This run uses the ASAP7 PDK with modified .lib files. The gates' delay, capacitance and power values were changed, so the results differ from those of the original ASAP7. The other PDK files (.lef, .gds, wire RC) are unchanged.

File: src/rtl/vga_timing_pkg.sv
// Shared timing constants and the decoded-signal bundle used by the VGA timing engine.
// The defaults describe the 800x600 @ 60 Hz (40 MHz pixel clock) mode.
package vga_timing_pkg;

   localparam int DEF_H_ACTIVE      = 800;
   localparam int DEF_H_FRONT_PORCH = 40;
   localparam int DEF_H_SYNCH       = 128;
   localparam int DEF_H_BACK_PORCH  = 88;
   localparam int DEF_V_ACTIVE      = 600;
   localparam int DEF_V_FRONT_PORCH = 1;
   localparam int DEF_V_SYNCH       = 4;
   localparam int DEF_V_BACK_PORCH  = 23;
   localparam int DEF_PIPE_DELAY    = 2;
   localparam int MAX_PIPE_DELAY    = 7;
   localparam int DEF_PW            = 11;
   localparam int DEF_LW            = 10;

   // Decoded timing, always active-high; polarity is applied only at the outputs.
   typedef struct packed {
      logic h_s;
      logic v_s;
      logic csync;
      logic blank;
      logic line_start;
      logic frame_start;
   } timing_dec_t;

   localparam timing_dec_t DEC_IDLE = '{h_s: 1'b0, v_s: 1'b0, csync: 1'b0,
                                        blank: 1'b1, line_start: 1'b0,
                                        frame_start: 1'b0};

   function automatic int span_total(input int a, input int b, input int c, input int d);
      return a + b + c + d;
   endfunction

endpackage

File: src/rtl/timing_delay_line.sv
// Enable-gated shift register with a per-bit reset pattern; DEPTH=0 degenerates to a wire.
module timing_delay_line #(
   parameter int               WIDTH   = 1,
   parameter int               DEPTH   = 1,
   parameter logic [WIDTH-1:0] RST_VAL = '0
) (
   input  logic             pixel_clock,
   input  logic             reset_n,
   input  logic             pixel_en,
   input  logic [WIDTH-1:0] din,
   output logic [WIDTH-1:0] dout
);

   generate
      if (DEPTH == 0) begin : g_wire
         logic unused_ctrl;
         assign unused_ctrl = &{1'b0, pixel_clock, reset_n, pixel_en};
         assign dout        = din;
      end else begin : g_pipe
         logic [WIDTH-1:0] stage [DEPTH];

         always_ff @(posedge pixel_clock or negedge reset_n) begin
            if (!reset_n) begin
               for (int i = 0; i < DEPTH; i++) begin
                  stage[i] <= RST_VAL;
               end
            end else if (pixel_en) begin
               stage[0] <= din;
               for (int i = 1; i < DEPTH; i++) begin
                  stage[i] <= stage[i-1];
               end
            end
         end

         assign dout = stage[DEPTH-1];
      end
   endgenerate

endmodule

File: src/rtl/vga_timing_engine.sv
// VGA raster timing generator: pixel/line counters, range decode, DAC-matched delay
// pipeline and output polarity. Everything advances only on enabled pixel clocks.
module vga_timing_engine
   import vga_timing_pkg::*;
#(
   parameter int H_ACTIVE      = DEF_H_ACTIVE,
   parameter int H_FRONT_PORCH = DEF_H_FRONT_PORCH,
   parameter int H_SYNCH       = DEF_H_SYNCH,
   parameter int H_BACK_PORCH  = DEF_H_BACK_PORCH,
   parameter int V_ACTIVE      = DEF_V_ACTIVE,
   parameter int V_FRONT_PORCH = DEF_V_FRONT_PORCH,
   parameter int V_SYNCH       = DEF_V_SYNCH,
   parameter int V_BACK_PORCH  = DEF_V_BACK_PORCH,
   parameter bit H_POL         = 1'b1,
   parameter bit V_POL         = 1'b1,
   parameter int PIPE_DELAY    = DEF_PIPE_DELAY,
   parameter int PW            = DEF_PW,
   parameter int LW            = DEF_LW
) (
   input  logic          pixel_clock,
   input  logic          reset_n,
   input  logic          pixel_en,
   output logic          h_synch,
   output logic          v_synch,
   output logic          comp_synch,
   output logic          blank,
   output logic          de,
   output logic          line_start,
   output logic          frame_start,
   output logic [PW-1:0] pixel_count,
   output logic [LW-1:0] line_count
);

   localparam int H_TOTAL = span_total(H_ACTIVE, H_FRONT_PORCH, H_SYNCH, H_BACK_PORCH);
   localparam int V_TOTAL = span_total(V_ACTIVE, V_FRONT_PORCH, V_SYNCH, V_BACK_PORCH);

   // Out-of-range delays are clamped to what the DAC pipeline can need.
   localparam int DELAY = (PIPE_DELAY > MAX_PIPE_DELAY) ? MAX_PIPE_DELAY :
                          (PIPE_DELAY < 0)              ? 0 : PIPE_DELAY;

   localparam logic [PW-1:0] H_LAST    = PW'(H_TOTAL - 1);
   localparam logic [PW-1:0] H_ACT_END = PW'(H_ACTIVE);
   localparam logic [PW-1:0] H_S_START = PW'(H_ACTIVE + H_FRONT_PORCH);
   localparam logic [PW-1:0] H_S_END   = PW'(H_ACTIVE + H_FRONT_PORCH + H_SYNCH);
   localparam logic [LW-1:0] V_LAST    = LW'(V_TOTAL - 1);
   localparam logic [LW-1:0] V_ACT_END = LW'(V_ACTIVE);
   localparam logic [LW-1:0] V_S_START = LW'(V_ACTIVE + V_FRONT_PORCH);
   localparam logic [LW-1:0] V_S_END   = LW'(V_ACTIVE + V_FRONT_PORCH + V_SYNCH);

   logic        end_of_line;
   logic        h_act;
   logic        v_act;
   logic        h_s;
   logic        v_s;
   timing_dec_t dec_p0;
   timing_dec_t dec_p1;
   timing_dec_t dec_p2;

   assign end_of_line = (pixel_count == H_LAST);

   always_ff @(posedge pixel_clock or negedge reset_n) begin
      if (!reset_n) begin
         pixel_count <= '0;
         line_count  <= '0;
      end else if (pixel_en) begin
         if (end_of_line) begin
            pixel_count <= '0;
            line_count  <= (line_count == V_LAST) ? '0 : line_count + 1'b1;
         end else begin
            pixel_count <= pixel_count + 1'b1;
         end
      end
   end

   // Stage p0: combinational range decode of the live counters.
   assign h_act = (pixel_count < H_ACT_END);
   assign h_s   = (pixel_count >= H_S_START) && (pixel_count < H_S_END);
   assign v_act = (line_count < V_ACT_END);
   assign v_s   = (line_count >= V_S_START) && (line_count < V_S_END);

   always_comb begin
      dec_p0             = DEC_IDLE;
      dec_p0.h_s         = h_s;
      dec_p0.v_s         = v_s;
      dec_p0.csync       = h_s ^ v_s;
      dec_p0.blank       = ~(h_act & v_act);
      dec_p0.line_start  = (pixel_count == '0);
      dec_p0.frame_start = (pixel_count == '0) && (line_count == '0);
   end

   // Stage p1: single decode register.
   always_ff @(posedge pixel_clock or negedge reset_n) begin
      if (!reset_n) begin
         dec_p1 <= DEC_IDLE;
      end else if (pixel_en) begin
         dec_p1 <= dec_p0;
      end
   end

   // Stage p2: DAC-matching delay.
   timing_delay_line #(
      .WIDTH   ($bits(timing_dec_t)),
      .DEPTH   (DELAY),
      .RST_VAL (DEC_IDLE)
   ) u_delay (
      .pixel_clock (pixel_clock),
      .reset_n     (reset_n),
      .pixel_en    (pixel_en),
      .din         (dec_p1),
      .dout        (dec_p2)
   );

   assign h_synch     = dec_p2.h_s ^ ~H_POL;
   assign v_synch     = dec_p2.v_s ^ ~V_POL;
   assign comp_synch  = dec_p2.csync ^ ~H_POL;
   assign blank       = dec_p2.blank;
   assign de          = ~dec_p2.blank;
   assign line_start  = dec_p2.line_start;
   assign frame_start = dec_p2.frame_start;

endmodule

File: config.mk
export PLATFORM = asap7
export DESIGN_NAME = vga_timing_engine
export DESIGN_NICKNAME = d
export VERILOG_FILES = /design/src/rtl/vga_timing_pkg.sv /design/src/rtl/timing_delay_line.sv /design/src/rtl/vga_timing_engine.sv
export SDC_FILE = /design/constraint.sdc
export NUM_CORES = 1
export LEC_CHECK = 0
export ABC_AREA = 1
export BUFFER_PORTS_ARGS = -buffer_cell BUFx2_ASAP7_75t_R
export CORE_MARGIN = 0.5
export CORE_UTILIZATION = 50
export CORNER = WC
export CTS_CLUSTER_DIAMETER = 50
export CTS_CLUSTER_SIZE = 8
export DETAILED_ROUTE_END_ITERATION = 16
export HOLD_SLACK_MARGIN = 12.0
export PLACE_DENSITY = 0.75
export SLEW_MARGIN = 10
export SYNTH_ARGS = -nofsm -noshare
export SYNTH_HDL_FRONTEND = slang
export SYNTH_SLANG_ARGS = --single-unit
export TNS_END_PERCENT = 1
export WC_NLDM_LIB_FILES = /design/modified/asap7sc7p5t_AO_RVT_SS_nldm_211120.lib /design/modified/asap7sc7p5t_INVBUF_RVT_SS_nldm_220122.lib /design/modified/asap7sc7p5t_OA_RVT_SS_nldm_211120.lib /design/modified/asap7sc7p5t_SIMPLE_RVT_SS_nldm_211120.lib /design/modified/asap7sc7p5t_SEQ_RVT_SS_nldm_220123.lib
File: constraint.sdc
# times in ps, capacitances in fF
create_clock -name pixel_clock -period 570 [get_ports pixel_clock]
set_clock_uncertainty 10 [all_clocks]
set_input_delay 114 -clock pixel_clock [delete_from_list [all_inputs] [get_ports pixel_clock]]
set_output_delay 114 -clock pixel_clock [all_outputs]
set_load 0.5 [all_outputs]
File: asap7_excerpts/config.mk
# Excerpt of asap7/config.mk
# The design's config.mk overrides what is set with ?=.
export DONT_USE_CELLS          = *x1p*_ASAP7* *xp*_ASAP7*
export DONT_USE_CELLS          += SDF* ICG*
export IO_PLACER_H             ?= M4
export IO_PLACER_V             ?= M5
export PLACE_DENSITY ?= 0.60
export MIN_ROUTING_LAYER       ?= M2
export MIN_CLK_ROUTING_LAYER   ?= M4
export MAX_ROUTING_LAYER       ?= M7
File: asap7_excerpts/tech.lef
# Excerpt of asap7/lef/asap7_tech_1x_201209.lef
LAYER M2
  TYPE ROUTING ;
  DIRECTION HORIZONTAL ;
  WIDTH 0.018 ;
  PITCH 0.045 0.036 ;
END M2
LAYER M3
  TYPE ROUTING ;
  DIRECTION VERTICAL ;
  PITCH 0.036 ;
  WIDTH 0.018 ;
END M3
LAYER M4
  TYPE ROUTING ;
  DIRECTION HORIZONTAL ;
  PITCH 0.048 ;
  WIDTH 0.024 ;
END M4
LAYER M5
  TYPE ROUTING ;
  DIRECTION VERTICAL ;
  PITCH 0.048 ;
  WIDTH 0.024 ;
END M5
LAYER M6
  TYPE ROUTING ;
  DIRECTION HORIZONTAL ;
  PITCH 0.064 ;
  WIDTH 0.032 ;
END M6
LAYER M7
  TYPE ROUTING ;
  DIRECTION VERTICAL ;
  PITCH 0.064 ;
  WIDTH 0.032 ;
  TYPE ROUTING ;
  DIRECTION VERTICAL ;
END M7
# Excerpt of asap7/lef/asap7sc7p5t_28_R_1x_220121a.lef
SITE asap7sc7p5t
  CLASS CORE ;
  SIZE 0.054 BY 0.270 ;
END asap7sc7p5t
File: asap7_excerpts/setRC.tcl
# Excerpt of asap7/setRC.tcl
# Resistance in kohm and capacitance in fF, per um of wire. Final timing uses extracted values instead.
set_layer_rc -layer M2 -resistance 4.62311E-02 -capacitance 1.84542E-01
set_layer_rc -layer M3 -resistance 3.63251E-02 -capacitance 1.53955E-01
set_layer_rc -layer M4 -resistance 2.03083E-02 -capacitance 1.89434E-01
set_layer_rc -layer M5 -resistance 1.93005E-02 -capacitance 1.71593E-01
set_layer_rc -layer M6 -resistance 1.18619E-02 -capacitance 1.76146E-01
set_layer_rc -layer M7 -resistance 1.25311E-02 -capacitance 1.47030E-01
set_wire_rc -signal -resistance 3.23151E-02 -capacitance 1.73323E-01
set_wire_rc -clock -resistance 5.13971E-02 -capacitance 1.44549E-01
File: asap7_excerpts/modified/cells.lib
/* modified .lib (not the original values) */
/* An excerpt, not the whole library; the values are the modified ones that the flow read. It holds,
   for a selection of cell families, the type with the most total area after synthesis of the first
   run. Some cells of the worst setup path after layout of the first run are included. Delay tables
   are given for some arcs of that path, cut to the rows and columns near its slews and loads.
   Further tables are examples, with their first few index points only. Units and nominal
   conditions, the same in each file, are given once. Other cells, attributes and tables are
   omitted. */
/* /design/modified/asap7sc7p5t_AO_RVT_SS_nldm_211120.lib (modified) */
library (asap7sc7p5t_AO_RVT_SS_nldm_211120) {
  delay_model : table_lookup;
  capacitive_load_unit (1,ff);
  leakage_power_unit : "1pW";
  time_unit : "1ps";
  voltage_unit : "1V";
  nom_voltage : 0.63;
  lu_table_template (delay_template_7x7_x1) {
    variable_1 : input_net_transition;
    variable_2 : total_output_net_capacitance;
  }
  cell (AO21x1_ASAP7_75t_R) {
    area : 0.08748;
    leakage_power () {
      value : 2106.15;
    }
    pin (Y) {
      direction : output;
      function : "(A1 * A2) + (B)";
      timing () {
        related_pin : "A1";
        timing_sense : positive_unate;
        timing_type : combinational;
        cell_rise (delay_template_7x7_x1) {
          index_1 ("5, 10, 20");
          index_2 ("0.72, 1.44");
          values ( \
            "17.4166, 21.1227", \
            "18.3078, 22.0162", \
            "20.0317, 23.7158" \
          );
        }
      }
    }
    pin (A1) {
      direction : input;
      capacitance : 0.38588;
    }
    pin (A2) {
      direction : input;
      capacitance : 0.396189;
    }
    pin (B) {
      direction : input;
      capacitance : 0.396856;
    }
  }
}
/* /design/modified/asap7sc7p5t_INVBUF_RVT_SS_nldm_220122.lib (modified) */
library (asap7sc7p5t_INVBUF_RVT_SS_nldm_211120) {
  lu_table_template (delay_template_7x7_x1) {
    variable_1 : input_net_transition;
    variable_2 : total_output_net_capacitance;
  }
  cell (BUFx2_ASAP7_75t_R) {
    area : 0.0729;
    leakage_power () {
      value : 1565.3;
    }
    pin (Y) {
      direction : output;
      function : "A";
      timing () {
        related_pin : "A";
        timing_sense : positive_unate;
        timing_type : combinational;
        cell_rise (delay_template_7x7_x1) {
          index_1 ("20, 40, 80");
          index_2 ("1.44, 2.88, 5.76");
          values ( \
            "21.2269, 24.971, 31.8363", \
            "26.0584, 29.8171, 36.6888", \
            "33.2944, 37.1589, 44.1207" \
          );
        }
      }
    }
    pin (A) {
      direction : input;
      capacitance : 0.47611;
    }
  }
  cell (INVx1_ASAP7_75t_R) {
    area : 0.04374;
    leakage_power () {
      value : 643.514;
    }
    pin (Y) {
      direction : output;
      function : "!A";
      timing () {
        related_pin : "A";
        timing_sense : negative_unate;
        timing_type : combinational;
        cell_rise (delay_template_7x7_x1) {
          index_1 ("20, 40, 80");
          index_2 ("0.72, 1.44, 2.88, 5.76");
          values ( \
            "16.731, 22.0317, 32.2472, 52.4737", \
            "22.1845, 29.5088, 40.5964, 60.8815", \
            "29.4029, 39.6017, 54.9164, 77.5924" \
          );
        }
      }
    }
    pin (A) {
      direction : input;
      capacitance : 0.601917;
    }
  }
}
/* /design/modified/asap7sc7p5t_OA_RVT_SS_nldm_211120.lib (modified) */
library (asap7sc7p5t_OA_RVT_SS_nldm_211120) {
  lu_table_template (delay_template_7x7_x1) {
    variable_1 : input_net_transition;
    variable_2 : total_output_net_capacitance;
  }
  power_lut_template (power_template_7x7_x1) {
    variable_1 : input_transition_time;
    variable_2 : total_output_net_capacitance;
  }
  cell (OAI21x1_ASAP7_75t_R) {
    area : 0.11664;
    leakage_power () {
      value : 1260.08;
    }
    pin (Y) {
      direction : output;
      function : "(!A1 * !A2) + (!B)";
      timing () {
        related_pin : "A1";
        timing_sense : negative_unate;
        timing_type : combinational;
        cell_rise (delay_template_7x7_x1) {
          index_1 ("5, 10");
          index_2 ("0.72, 1.44");
          values ( \
            "10.4273, 13.6539", \
            "11.4008, 14.6121" \
          );
        }
      }
      internal_power () {
        related_pin : "B";
        when : "(!A1 * A2)";
        rise_power (power_template_7x7_x1) {
          index_1 ("5, 10");
          index_2 ("0.72, 1.44");
          values ( \
            "0.39047, 0.395355", \
            "0.383529, 0.388404" \
          );
        }
      }
    }
    pin (A1) {
      direction : input;
      capacitance : 0.740333;
    }
    pin (A2) {
      direction : input;
      capacitance : 0.629544;
    }
    pin (B) {
      direction : input;
      capacitance : 0.840643;
    }
  }
}
/* /design/modified/asap7sc7p5t_SIMPLE_RVT_SS_nldm_211120.lib (modified) */
library (asap7sc7p5t_SIMPLE_RVT_SS_nldm_211120) {
  lu_table_template (delay_template_7x7_x1) {
    variable_1 : input_net_transition;
    variable_2 : total_output_net_capacitance;
  }
  power_lut_template (power_template_7x7_x1) {
    variable_1 : input_transition_time;
    variable_2 : total_output_net_capacitance;
  }
  cell (AND2x2_ASAP7_75t_R) {
    area : 0.08748;
    leakage_power () {
      value : 1468;
    }
    pin (Y) {
      direction : output;
      function : "(A * B)";
      timing () {
        related_pin : "A";
        timing_sense : positive_unate;
        timing_type : combinational;
        cell_rise (delay_template_7x7_x1) {
          index_1 ("5, 10");
          index_2 ("1.44, 2.88, 5.76");
          values ( \
            "33.148, 39.7945, 51.5011", \
            "34.8184, 41.4616, 53.1764" \
          );
        }
      }
    }
    pin (A) {
      direction : input;
      capacitance : 0.402746;
    }
    pin (B) {
      direction : input;
      capacitance : 0.441349;
    }
  }
  cell (NAND2x1_ASAP7_75t_R) {
    area : 0.08748;
    leakage_power () {
      value : 1030.1;
    }
    pin (Y) {
      direction : output;
      function : "(!A) + (!B)";
      timing () {
        related_pin : "A";
        timing_sense : negative_unate;
        timing_type : combinational;
        cell_rise (delay_template_7x7_x1) {
          index_1 ("5, 10");
          index_2 ("0.72, 1.44, 2.88");
          values ( \
            "15.3981, 20.2807, 29.84", \
            "17.0895, 22.0139, 31.613" \
          );
        }
      }
    }
    pin (A) {
      direction : input;
      capacitance : 0.665927;
    }
    pin (B) {
      direction : input;
      capacitance : 0.6656;
    }
  }
  cell (NOR2x1_ASAP7_75t_R) {
    area : 0.08748;
    leakage_power () {
      value : 1230.8;
    }
    pin (Y) {
      direction : output;
      function : "(!A * !B)";
      timing () {
        related_pin : "A";
        timing_sense : negative_unate;
        timing_type : combinational;
        cell_rise (delay_template_7x7_x1) {
          index_1 ("5, 10");
          index_2 ("0.72, 1.44");
          values ( \
            "13.6658, 18.2229", \
            "15.2653, 19.8562" \
          );
        }
      }
      internal_power () {
        related_pin : "B";
        rise_power (power_template_7x7_x1) {
          index_1 ("5, 10, 20");
          index_2 ("0.72, 1.44, 2.88");
          values ( \
            "0.211294, 0.214369, 0.216058", \
            "0.205629, 0.209318, 0.212404", \
            "0.201059, 0.20406, 0.208666" \
          );
        }
      }
    }
    pin (A) {
      direction : input;
      capacitance : 0.977813;
    }
    pin (B) {
      direction : input;
      capacitance : 0.99388;
    }
  }
  cell (OR3x1_ASAP7_75t_R) {
    area : 0.08748;
    leakage_power () {
      value : 1466.12;
    }
    pin (Y) {
      direction : output;
      function : "(A) + (B) + (C)";
      timing () {
        related_pin : "A";
        timing_sense : positive_unate;
        timing_type : combinational;
        cell_rise (delay_template_7x7_x1) {
          index_1 ("5, 10");
          index_2 ("0.72, 1.44");
          values ( \
            "14.6306, 18.3371", \
            "15.957, 19.6816" \
          );
        }
      }
    }
    pin (A) {
      direction : input;
      capacitance : 0.395409;
    }
    pin (B) {
      direction : input;
      capacitance : 0.36785;
    }
    pin (C) {
      direction : input;
      capacitance : 0.368225;
    }
  }
  cell (TIEHIx1_ASAP7_75t_R) {
    area : 0.04374;
    leakage_power () {
      value : 0.993098;
    }
    pin (H) {
      direction : output;
      function : "1";
    }
  }
  cell (XOR2x2_ASAP7_75t_R) {
    area : 0.16038;
    leakage_power () {
      value : 3686.51;
    }
    pin (Y) {
      direction : output;
      function : "(A * !B) + (!A * B)";
      timing () {
        related_pin : "A";
        timing_sense : positive_unate;
        timing_type : combinational;
        when : "!B";
        cell_rise (delay_template_7x7_x1) {
          index_1 ("5, 10, 20");
          index_2 ("1.44, 2.88");
          values ( \
            "26.8892, 31.8592", \
            "28.0748, 33.0342", \
            "30.1173, 35.0765" \
          );
        }
      }
    }
    pin (A) {
      direction : input;
      capacitance : 0.821837;
    }
    pin (B) {
      direction : input;
      capacitance : 0.874121;
    }
  }
}
/* /design/modified/asap7sc7p5t_SEQ_RVT_SS_nldm_220123.lib (modified) */
library (asap7sc7p5t_SEQ_RVT_SS_nldm_220123) {
  lu_table_template (delay_template_7x7) {
    variable_1 : input_net_transition;
    variable_2 : total_output_net_capacitance;
  }
  power_lut_template (passive_power_template_7x1) {
    variable_1 : input_transition_time;
  }
  cell (DFFASRHQNx1_ASAP7_75t_R) {
    area : 0.37908;
    leakage_power () {
      value : 4404.83;
    }
    pin (QN) {
      direction : output;
      function : "IQN";
      timing () {
        related_pin : "CLK";
        timing_sense : non_unate;
        timing_type : rising_edge;
        cell_fall (delay_template_7x7) {
          index_1 ("20, 40");
          index_2 ("1.44, 2.88, 5.76, 11.52");
          values ( \
            "73.3269, 84.2634, 100.083, 125.248", \
            "78.6432, 89.5872, 105.396, 130.588" \
          );
        }
      }
    }
    pin (CLK) {
      direction : input;
      capacitance : 0.338506;
      internal_power () {
        when : "(!D * !RESETN * !SETN * !QN)";
        rise_power (passive_power_template_7x1) {
          index_1 ("5, 10");
          values ( \
            "0.350242, 0.347648" \
          );
        }
      }
    }
    pin (D) {
      direction : input;
      capacitance : 0.411693;
    }
    pin (RESETN) {
      direction : input;
      capacitance : 0.54914;
    }
    pin (SETN) {
      direction : input;
      capacitance : 0.8006;
    }
    ff (IQN,IQNN) {
      clear : "!SETN";
      clocked_on : "CLK";
      next_state : "!D";
      preset : "!RESETN";
    }
  }
}
The following results are with the modified .lib, not the original.
Word-level counts from Yosys, hierarchy flattened --
Cells that the tools add are included.
Cells by class: $add $sub $neg 2, $mul 0, divide/modulo/power cells 0, $lt $le $gt $ge 6, equal/unequal tests 2, shift-type cells 0, mux-type cells 2, bitwise gates (word level) 4, reductions and logical operators 6
Operators with widths (count):
- < comparator 11 x 10 -> 1 bit (second input constant) | 2
- < comparator 10 bit (second input constant) | 2
- adder 11 x 1 -> 11 bit (second input constant) | 1
- equality test 11 bit (second input constant) | 1
- greater-or-equal comparator 11 x 10 -> 1 bit (second input constant) | 1
- logical NOT 11 bit | 1
- two-way mux 11 bit | 1
- adder 10 x 1 -> 10 bit (second input constant) | 1
- equality test 10 bit (second input constant) | 1
- greater-or-equal comparator 10 bit (second input constant) | 1
- logical NOT 10 bit | 1
- two-way mux 10 bit | 1
- logical AND 1 bit | 3
- NOT 1 bit | 2
- AND reduction 2 bit | 1
- bitwise AND 1 bit | 1
- bitwise XOR 1 bit | 1
Word-level totals: flip-flop bits (word level) 39, latch bits 0, bits in writable memories 0, ROM bits 0, bits of input ports 3, output and inout bits 28, word-level logic and storage cells 32, memories 0

Longest topological paths before layout --
Gate-level depths: netlist of the first run.
depth after elaboration 3, depth in mapped cells 8, mapped depth without buffers 7

Cells and area by module --
Synthesis of the first run repeated with hierarchy kept, for this count alone.
Second synthesis, totals: cell total of the unflattened synthesis 246, area, all modules 35.021 um^2
Modules (own cells, without submodules):
- vga_timing_engine | instances 1, cells each 194, area an instance 26.463 um^2, sequential area each 10.235 um^2
- timing_delay_line | instances 1, cells each 52, area an instance 8.558 um^2, sequential area each 4.549 um^2

Worst setup path before layout of the first run --
No wires, ideal clock.
path kind in2reg, from input port pixel_en, to register pixel_count[6], setup time 25.7 ps, data arrival time 270.3 ps, data required time 534.3 ps, slack 264.1 ps, stages 6, path buffers 2, cells stage by stage BUFx2 > NAND2x2 > OR2x2 > BUFx4f > NOR2x1 > XOR2x2
RTL lines:
- start: declaration | line vga_timing_engine.sv:22 | input logic pixel_en,
- end signal: assignment | line vga_timing_engine.sv:70 | pixel_count <= pixel_count + 1'b1;
- end: declaration | line vga_timing_engine.sv:30 | output logic [PW-1:0] pixel_count,

Worst setup path after layout of the first run --
from register line_count[2], to output port line_count[2]
RTL lines:
- start: declaration | line vga_timing_engine.sv:31 | output logic [LW-1:0] line_count
- start signal: assignment | line vga_timing_engine.sv:68 | line_count <= (line_count == V_LAST) ? '0 : line_count + 1'b1;
No word-level cell between the ends.

Cells and area after synthesis of the first run, for the excerpt's cell types --
Instances and area:
- DFFASRHQNx1 | count 39, area of all instances 14.784 um^2
- OAI21x1 | count 25, area of all instances 2.916 um^2
- NOR2x1 | count 22, area of all instances 1.925 um^2
- AO21x1 | count 19, area of all instances 1.662 um^2
- XOR2x2 | count 10, area of all instances 1.604 um^2
- OR3x1 | count 16, area of all instances 1.400 um^2
- BUFx2 | count 19, area of all instances 1.385 um^2
- NAND2x1 | count 15, area of all instances 1.312 um^2
- INVx1 | count 20, area of all instances 0.875 um^2
- AND2x2 | count 5, area of all instances 0.437 um^2
- TIEHIx1 | count 1, area of all instances 0.044 um^2
- other types (22) | count 56, area of all instances 6.124 um^2
- total | count 247, area of all instances 34.467 um^2

Cell delays on the worst setup path of the routed design of the first run --
With extracted wires. A load is pins plus wire; the timer also models wire resistance, so a delay can differ from the table's value at that load.
Launch: path kind reg2out, clock arrival at the launching flip-flop 50.6 ps
Arc by arc:
- DFFASRHQNx1 | pins CLK->QN, edges rise->fall, wire delay to the input 0.0 ps, input transition 32.7 ps, fanout 7, output load 4.50 fF, arc delay 96.3 ps, output arrival 146.9 ps
- INVx1 | pins A->Y, edges fall->rise, wire delay to the input 0.4 ps, input transition 60.8 ps, fanout 3, output load 2.09 fF, arc delay 40.7 ps, output arrival 188.0 ps
- BUFx2 | pins A->Y, edges rise->rise, wire delay to the input 0.1 ps, input transition 50.5 ps, fanout 1, output load 0.58 fF, arc delay 25.7 ps, output arrival 213.8 ps
At the end point: data arrival time 213.9 ps, data required time 446.0 ps, slack 232.1 ps

The following results are with the modified .lib, not the original.
==> reports/qor.txt, run 1 <==
Cell Area, Placed - 38.4 sq um
Static leakage - 335 nW
Routed wl M3 - 268 um
Critical path class - reg2out
WHS - 49.1 ps
Iteration-0 DRC Markers - 18
DP HPWL - 400 um
Total GRT Usage - 0.0799
Number of synthesized register bits - 39
Critical path's slowest cell - DFFASRHQNx1
Levels on crit path - 2
Post-CTS Resized - 0
Die width - 9.30 um
Final hold violation count - 0
CP cell instances - INVx1 -> BUFx2
Worst-path clk slew - 34 ps
Mapped Avg Cell Area - 0.140 sq um
Reg2Reg Depth - 4
GPL Wtd Cong - 0.535
Clock Latency Late Sink - 52 ps
Die height - 9.30 um
CP Data Arrival Time - 214 ps
Final critical path time including I/O delays and setup - 338 ps
Most instantiated cells after synthesis - DFFASRHQNx1, OAI21x1, NOR2x1
P&R area growth vs syn - 13.4%
Most frequent cell after synthesis - DFFASRHQNx1
Inserted Clock Buffers - 5
Fraction of layout cells with a size suffix above 1 - 0.278
Peak supply drop - 0.00159 V
Critical Path End Type - output port
HP Class - reg2reg
Post-synthesis cell count - 247
Worst r2r src - pixel_count[7]
Synthesis Warnings - 1
Pwr/cell area - 5820 nW/um^2
Hold_buf cts - 0
Top cells by area, synth - DFFASRHQNx1, OAI21x1, NOR2x1, AO21x1, XOR2x2
Post-route cell area - 39.1 sq um
M4 routed WL - 37 um
Hold path depth - 1
Main flop type after synthesis - DFFASRHQNx1
Final wirelength - 534 um
Final Setup Violations - 0
Async S/R FF share, synth - 1.00
Clock Sinks - 39
# nets final - 304
Setup WS pre-CTS - 211 ps
Final Worst Setup Slack - 232 ps
RSZ-0062 raised after global routing - false
First-pass GRT wire length - 884 um
Vias - 2183
Final ANT Viol Nets - 0
Port bufs - 30
Area of the mapped netlist - 34.5 sq um
Synth area leader - DFFASRHQNx1
GR Overflow Total - 0
Post-synthesis sequential area ratio - 0.429
DIE AREA - 86.5 sq um
Vias in the first global route - 2028
DRC Markers - 0
CTS tree - built
Post-route clock period utilization - 0.593
# rows - 30
Max incr delay on CP - 96 ps
Wirelength per Cell - 1.48 um
CP top delay family - flip-flops
Fin cells - 362
Util after Layout - 0.584
Placed insts - 354
Worst slew margin - 0.499
Worst Tran Pin Value - 160 ps
Status - completed
Overall power - 0.228 mW
Drt pass-1 iters - 3
Slew Viols, Final - 0
CTS max path bufs - 2
Drt via density - 6.03
Hold path startpoint - dec_p1[0]
R2R Setup Slk - 269 ps
# IOs - 31
Crit. Startpoint - line_count[2]
Crit path buffers/inverters - 2
H-tree depth - 2
Largest net degree at the start of global routing - 40
Post-CTS setup repair buffer count - 0
Core area - 66.9 sq um
Critical path data required time - 446 ps
M2 Wirelength - 214 um
Startpoint types - register
Max FO, Critical Path - 7
# diodes - 0
Setup_tns - 0 ps
Post-synth cell types - 33
Yosys top cell area share - 0.429
Clock Tree Root - BUFx2
Starting Density - 0.515
Max Freq - 2.96 GHz
Max cap viols - 0
[layout by cell type (no fill, tap or decap), drive strengths merged]
master / synthesis / routed
OR3: 17 / 17
AOI211: 3 / 3
NOR3: 1 / 1
NAND3: 1 / 1
AND4: 1 / 1
OR4: 8 / 8
OR2: 1 / 1
AND2: 6 / 6
XNOR2: 1 / 1
OAI21: 25 / 25
XOR2: 11 / 11
AOI21: 7 / 7
AO21: 19 / 19
OA21: 3 / 3
INV: 37 / 38
DFFASRHQN: 39 / 39
NOR2: 24 / 24
OAI22: 1 / 1
TIEHI: 1 / 39
BUF: 22 / 38
NAND2: 19 / 19
[final cells by class]
type	count	area, sq um
fillers	387	27.8
multi-input cells	148	15.8
flip-flops and latches	39	14.8
repair buffers	31	2.27
inverters	37	2.07
well taps	60	1.75
tie cells	39	1.71
clock buffers	7	0.583
clock inverters	1	0.0729
[power breakdown]
part | switching, mW | internal (mW) | leakage [nW]
Combinational | 0.0257 | 0.0410 | 223
Clock | 0.0176 | 0.0175 | 8.01
Sequential | 0.0141 | 0.111 | 103
[worst paths after layout]
path,to
max,line_count[2]
max in group asynchronous,u_delay.g_pipe.stage[8]
min reg2reg,dec_p1[0]
max reg2reg,line_count[0]
min,dec_p1[0]
min in group asynchronous,line_count[2]
[per-layer routing]
layer / vias to the layer above / part of all wire / global-route usage
M7: - / 0 / 0
M6: 0 / 0 / 0
M5: 0 / 0.024 / 0.0259
M4: 17 / 0.069 / 0.0212
M3: 92 / 0.50 / 0.159
M2: 1228 / 0.40 / 0.185
M1: 846 / - / -
[logic make-up after synthesis]
kind of cell	count (synthesis)	share of synthesized area
and+or+nand+nor	78	0.218
other	1	0.00127
DFF	39	0.429
buffers and inverters	59	0.110
AOI/OAI and AO/OA	58	0.185
xor gates and xnor gates	12	0.0563
[registers in the layout (all words and copies together), names as in the netlist]
signal	cells
line_count	10
dec_p1	6
pixel_count	11
u_delay.dout	6
u_delay.g_pipe.stage	6
No activity file was read; power rests on OpenSTA's default activity.
==> inputs of run 2 (changes only) <==
PLACE_DENSITY = 0.77   (was 0.75)
clock period = 290 ps   (was 570 ps; I/O delays follow)
The following results are with the modified .lib, not the original.
==> run 2 against run 1 <==
Effect of this change: hold slack got worse by 26 ps; worst setup slack got worse by 230 ps; utilization grew 2.5 points; first-iteration DRC count fell by 22%; sequential power up 93%; count of clock-buffer cells in the layout is the same; largest cell class unchanged; flip-flop and latch count stayed put; non-clock buffer count up 17; clock power rose by 140%; cell area is 4.4% higher.
==> reports/qor.txt, run 2 (synthesized netlist as in run 1, its figures left out) <==
M2 Wirelength - 221 um
Peak supply drop - 0.00280 V
Iteration-0 DRC Markers - 14
Routed wl M3 - 285 um
Pwr/cell area - 11700 nW/um^2
Vias - 2253
Number of fill cells in the layout - 394
# nets final - 321
CTS tree - built
CTS max path bufs - 2
Largest net degree at the start of global routing - 31
Final Worst Setup Slack - 5.54 ps
P&R area growth vs syn - 18.3%
Wirelength per Cell - 1.45 um
Max FO, Critical Path - 5
Die height - 9.30 um
Vias in the first global route - 2136
# rows - 30
Max FFs per register - 11
Largest regs - pixel_count x11, line_count x10
Startpoint types - register
Starting Density - 0.515
Reg2Reg Depth - 6
Critical Path End Type - register
Status - completed
Clock Tree Root - BUFx2
Fraction of layout cells with a size suffix above 1 - 0.326
DIE AREA - 86.5 sq um
Critical path class - reg2reg
Final ANT Viol Nets - 0
Max Freq - 3.52 GHz
Port bufs - 30
Die width - 9.30 um
DP HPWL - 421 um
Worst Tran Pin Value - 125 ps
Core area - 66.9 sq um
First-pass GRT wire length - 936 um
DRC Markers - 0
Post-route clock period utilization - 0.981
Most frequent cells in the layout - DFFASRHQNx1, TIEHIx1, BUFx2
GR Overflow Total - 0
Static leakage - 365 nW
Final hold violation count - 0
Max cap viols - 0
Final critical path time including I/O delays and setup - 284 ps
RSZ-0062 raised after global routing - true
Inserted Clock Buffers - 5
Clock Sinks - 39
Slew Viols, Final - 0
GPL Wtd Cong - 0.564
# diodes - 0
Drt pass-1 iters - 3
Final Setup Violations - 0
Setup WS pre-CTS - 11.0 ps
Drt via density - 5.94
Largest register by flop count - pixel_count
Total GRT Usage - 0.0830
WHS - 22.7 ps
HP Class - in2async
Worst-path clk slew - 34 ps
M4 routed WL - 32 um
CP Data Arrival Time - 305 ps
Uppermost layer routed - M5
Worst slew margin - 0.610
Placed insts - 368
Fin cells - 379
# IOs - 31
Clock Latency Late Sink - 52 ps
Critical path data required time - 310 ps
Final wirelength - 550 um
H-tree depth - 2
-- run 2: cell types whose count changed in the layout (fill, tap and decap cells not counted), sizes merged --
cell	delta
BUF	+17
-- run 2: metrics by stage --
step                utilization  total power [mW]  area [sq um]  TNS [ps]
floorplan                     -             0.359          36.1         0
global placement          0.592             0.393          39.6         0
detailed placement        0.592             0.395          39.6         0
CTS                       0.606             0.478          40.5         0
global route              0.609             0.490          40.8     -1.42
finish                    0.609             0.477          40.8         0
-- run 2: worst max-delay path, cell delays in order (launching register included) --
cell and delay [ps]:
DFFASRHQNx1 94, INVx3 30, NAND2x2 16, OR3x2 45
XOR2x2 42, NAND2x1 12, OAI21x1 12
-- run 2: cell type report --
type	count	area, sq um	area share
timing repair buffer	48	3.76	0.0922
tap	60	1.75	0.0429
inverter	37	2.11	0.0518
sequential	39	14.8	0.363
multi-input combinational	148	15.8	0.388
clock inverter	1	0.0583	0.00143
clock buffer	7	0.773	0.0189
tie	39	1.71	0.0418
-- run 2: timing repair --
action,4_1_cts,5_1_grt
gates resized for setup,0,4
hold buffers,1,0
setup buffers,0,2
setup endpoints to repair,0,5
endpoints found under the hold margin,1,0
-- run 2: worst paths after layout --
path,startpoint,slack (ps),endpoint
setup / recovery,line_count[1],6,line_count[4]
hold reg to reg,dec_p1[1],49,dec_p1[1]
setup reg to reg,line_count[1],6,line_count[4]
max in group asynchronous,reset_n,173,line_count[4]
hold / removal,reset_n,23,pixel_count[8]
min in group pixel_clock,pixel_en,37,u_delay.g_pipe.stage[10]
-- run 2: report_power, final --
group | internal, mW | switching [mW]
registers | 0.219 | 0.0245
clock network | 0.0497 | 0.0355
logic | 0.0916 | 0.0561
total | 0.360 | 0.116
-- run 2: per-layer routing --
| layer | up-vias | track usage |
|---|---|---|
| M3 | 103 | 0.166 |
| M2 | 1249 | 0.199 |
| M6 | 0 | 0 |
| M5 | 0 | 0.0196 |
| M7 | - | 0 |
| M1 | 880 | - |
| M4 | 21 | 0.0216 |
==> inputs of run 3 (changes only) <==
CORE_MARGIN = 1.5   (was 0.5)
REMOVE_ABC_BUFFERS = 1   (was not set)
TNS_END_PERCENT = 5   (was 1)
The following results are with the modified .lib, not the original.
==> run 3 against run 2 <==
Effect of this change: worst setup slack better by 3.2 ps; first-iteration DRC count grew to 3.6 times the previous value; highest routed layer unchanged; clock power down 9.0%; critical endpoint unchanged; largest power group unchanged.
==> reports/qor.txt, run 3 (synthesized netlist as in run 1, its figures left out) <==
Core area - 66.9 sq um
Die width - 11.3 um
GPL Wtd Cong - 0.544
Worst slew margin - 0.647
Post-route clock period utilization - 0.970
Drt via density - 5.88
M4 routed WL - 44 um
Reg2Reg Depth - 6
Routed wl M3 - 285 um
# nets final - 319
R2R Setup Slk - 9 ps
CP cell instances - INVx3 -> NAND2x2 -> OR3x2 -> XOR2x2 -> NAND2x1 -> OAI21x1
Max FFs per register - 11
Critical path class - reg2reg
Setup_tns - 0 ps
Iteration-0 DRC Markers - 50
Most frequent cells in the layout - DFFASRHQNx1, TIEHIx1, BUFx2
CP Data Arrival Time - 300 ps
Cell Area, Placed - 39.6 sq um
Fraction of layout cells with a size suffix above 1 - 0.315
Largest regs - pixel_count x11, line_count x10
Setup WS pre-CTS - 12.0 ps
Vias - 2218
Inserted Clock Buffers - 5
Peak supply drop - 0.00271 V
DP HPWL - 442 um
CTS tree - built
First-pass GRT wire length - 968 um
CTS max path bufs - 2
# rows - 30
Status - completed
Max Freq - 3.56 GHz
RSZ-0062 raised after global routing - false
Static leakage - 356 nW
Final hold violation count - 0
Crit. Startpoint - line_count[1]
Drt pass-1 iters - 3
Final wirelength - 570 um
Critical Path End Type - register
Final ANT Viol Nets - 0
Clock Tree Root - BUFx2
Worst r2r src - line_count[1]
Clock Sinks - 39
Max FO, Critical Path - 5
Final Setup Violations - 0
# IOs - 31
GR Overflow Total - 0
Die height - 11.3 um
Critical path data required time - 309 ps
Post-route cell area - 40.5 sq um
Max cap viols - 0
P&R area growth vs syn - 17.4%
M2 Wirelength - 223 um
Starting Density - 0.515
Total GRT Usage - 0.0586
Largest register by flop count - pixel_count
Largest net degree at the start of global routing - 27
Clock Latency Late Sink - 51 ps
Final critical path time including I/O delays and setup - 281 ps
H-tree depth - 2
Port bufs - 30
DRC Markers - 0
Critical path's slowest cell - DFFASRHQNx1
Worst R2R End - line_count[4]
Max incr delay on CP - 93 ps
Startpoint types - register
Wirelength per Cell - 1.51 um
DIE AREA - 128 sq um
Worst-path clk slew - 32 ps
Final Worst Setup Slack - 8.76 ps
Slew Viols, Final - 0
# diodes - 0
Worst Tran Pin Value - 113 ps
HP Class - in2async
Vias in the first global route - 2131
Pwr/cell area - 11700 nW/um^2
Overall power - 0.472 mW
run 3: cell count changes in the layout (fill, tap and decap cells not counted):
cell     change
BUFx2        +1
BUFx3        -3
BUFx8        +1
BUFx12f      -1
INVx1        +2
INVx2        -2
run 3: per-stage QoR:
stage	hold slack, ps	util	cells
finish	23.1	0.605	377
global route	21.5	0.605	377
CTS	23.0	0.603	376
detailed placement	49.0	0.591	367
global placement	48.8	0.591	367
floorplan	15.0	-	263
run 3: worst max path at each step:
stage                     endpoint
floorplan            line_count[7]
global placement     line_count[7]
detailed placement   line_count[7]
CTS                 pixel_count[6]
global route         line_count[4]
finish               line_count[4]
run 3: routing by layer:
metal | up-vias | GRT usage | share of wire
M1 | 876 | - | -
M2 | 1231 | 0.127 | 0.39
M3 | 91 | 0.118 | 0.50
M4 | 20 | 0.0241 | 0.077
M5 | 0 | 0.0163 | 0.028
M6 | 0 | 0 | 0
M7 | - | 0 | 0
run 3: timing repair:
action,4_1_cts,5_1_grt
hold buffers,1,0
endpoints found under the setup margin,0,4
setup buffers,0,1
gates resized for setup,0,1
endpoints found under the hold margin,22,0
run 3: power by group:
part	switching (mW)	total [mW]	internal [mW]	leakage, nW
Sequential	0.0218	0.241	0.219	103
Clock	0.0344	0.0775	0.0431	9.64
Combinational	0.0594	0.154	0.0946	243
run 3: area by class of cell:
type                            count  area [sq um]
Clock buffer                        7         0.685
Clock inverter                      1        0.0583
Fill cell                         373          26.4
Inverter                           37          2.08
Multi-Input combinational cell    148          15.8
Sequential cell                    39          14.8
Tap cell                           60          1.75
Tie cell                           39          1.71
Timing Repair Buffer               46          3.57
run 3: worst max-delay path: cells and delay by family, from the launching register on:
family,cells,cell delay [ps]
buf+inv,1,29
flops,1,93
xor+xnor,1,42
simple gates,3,74
compound gates,1,12
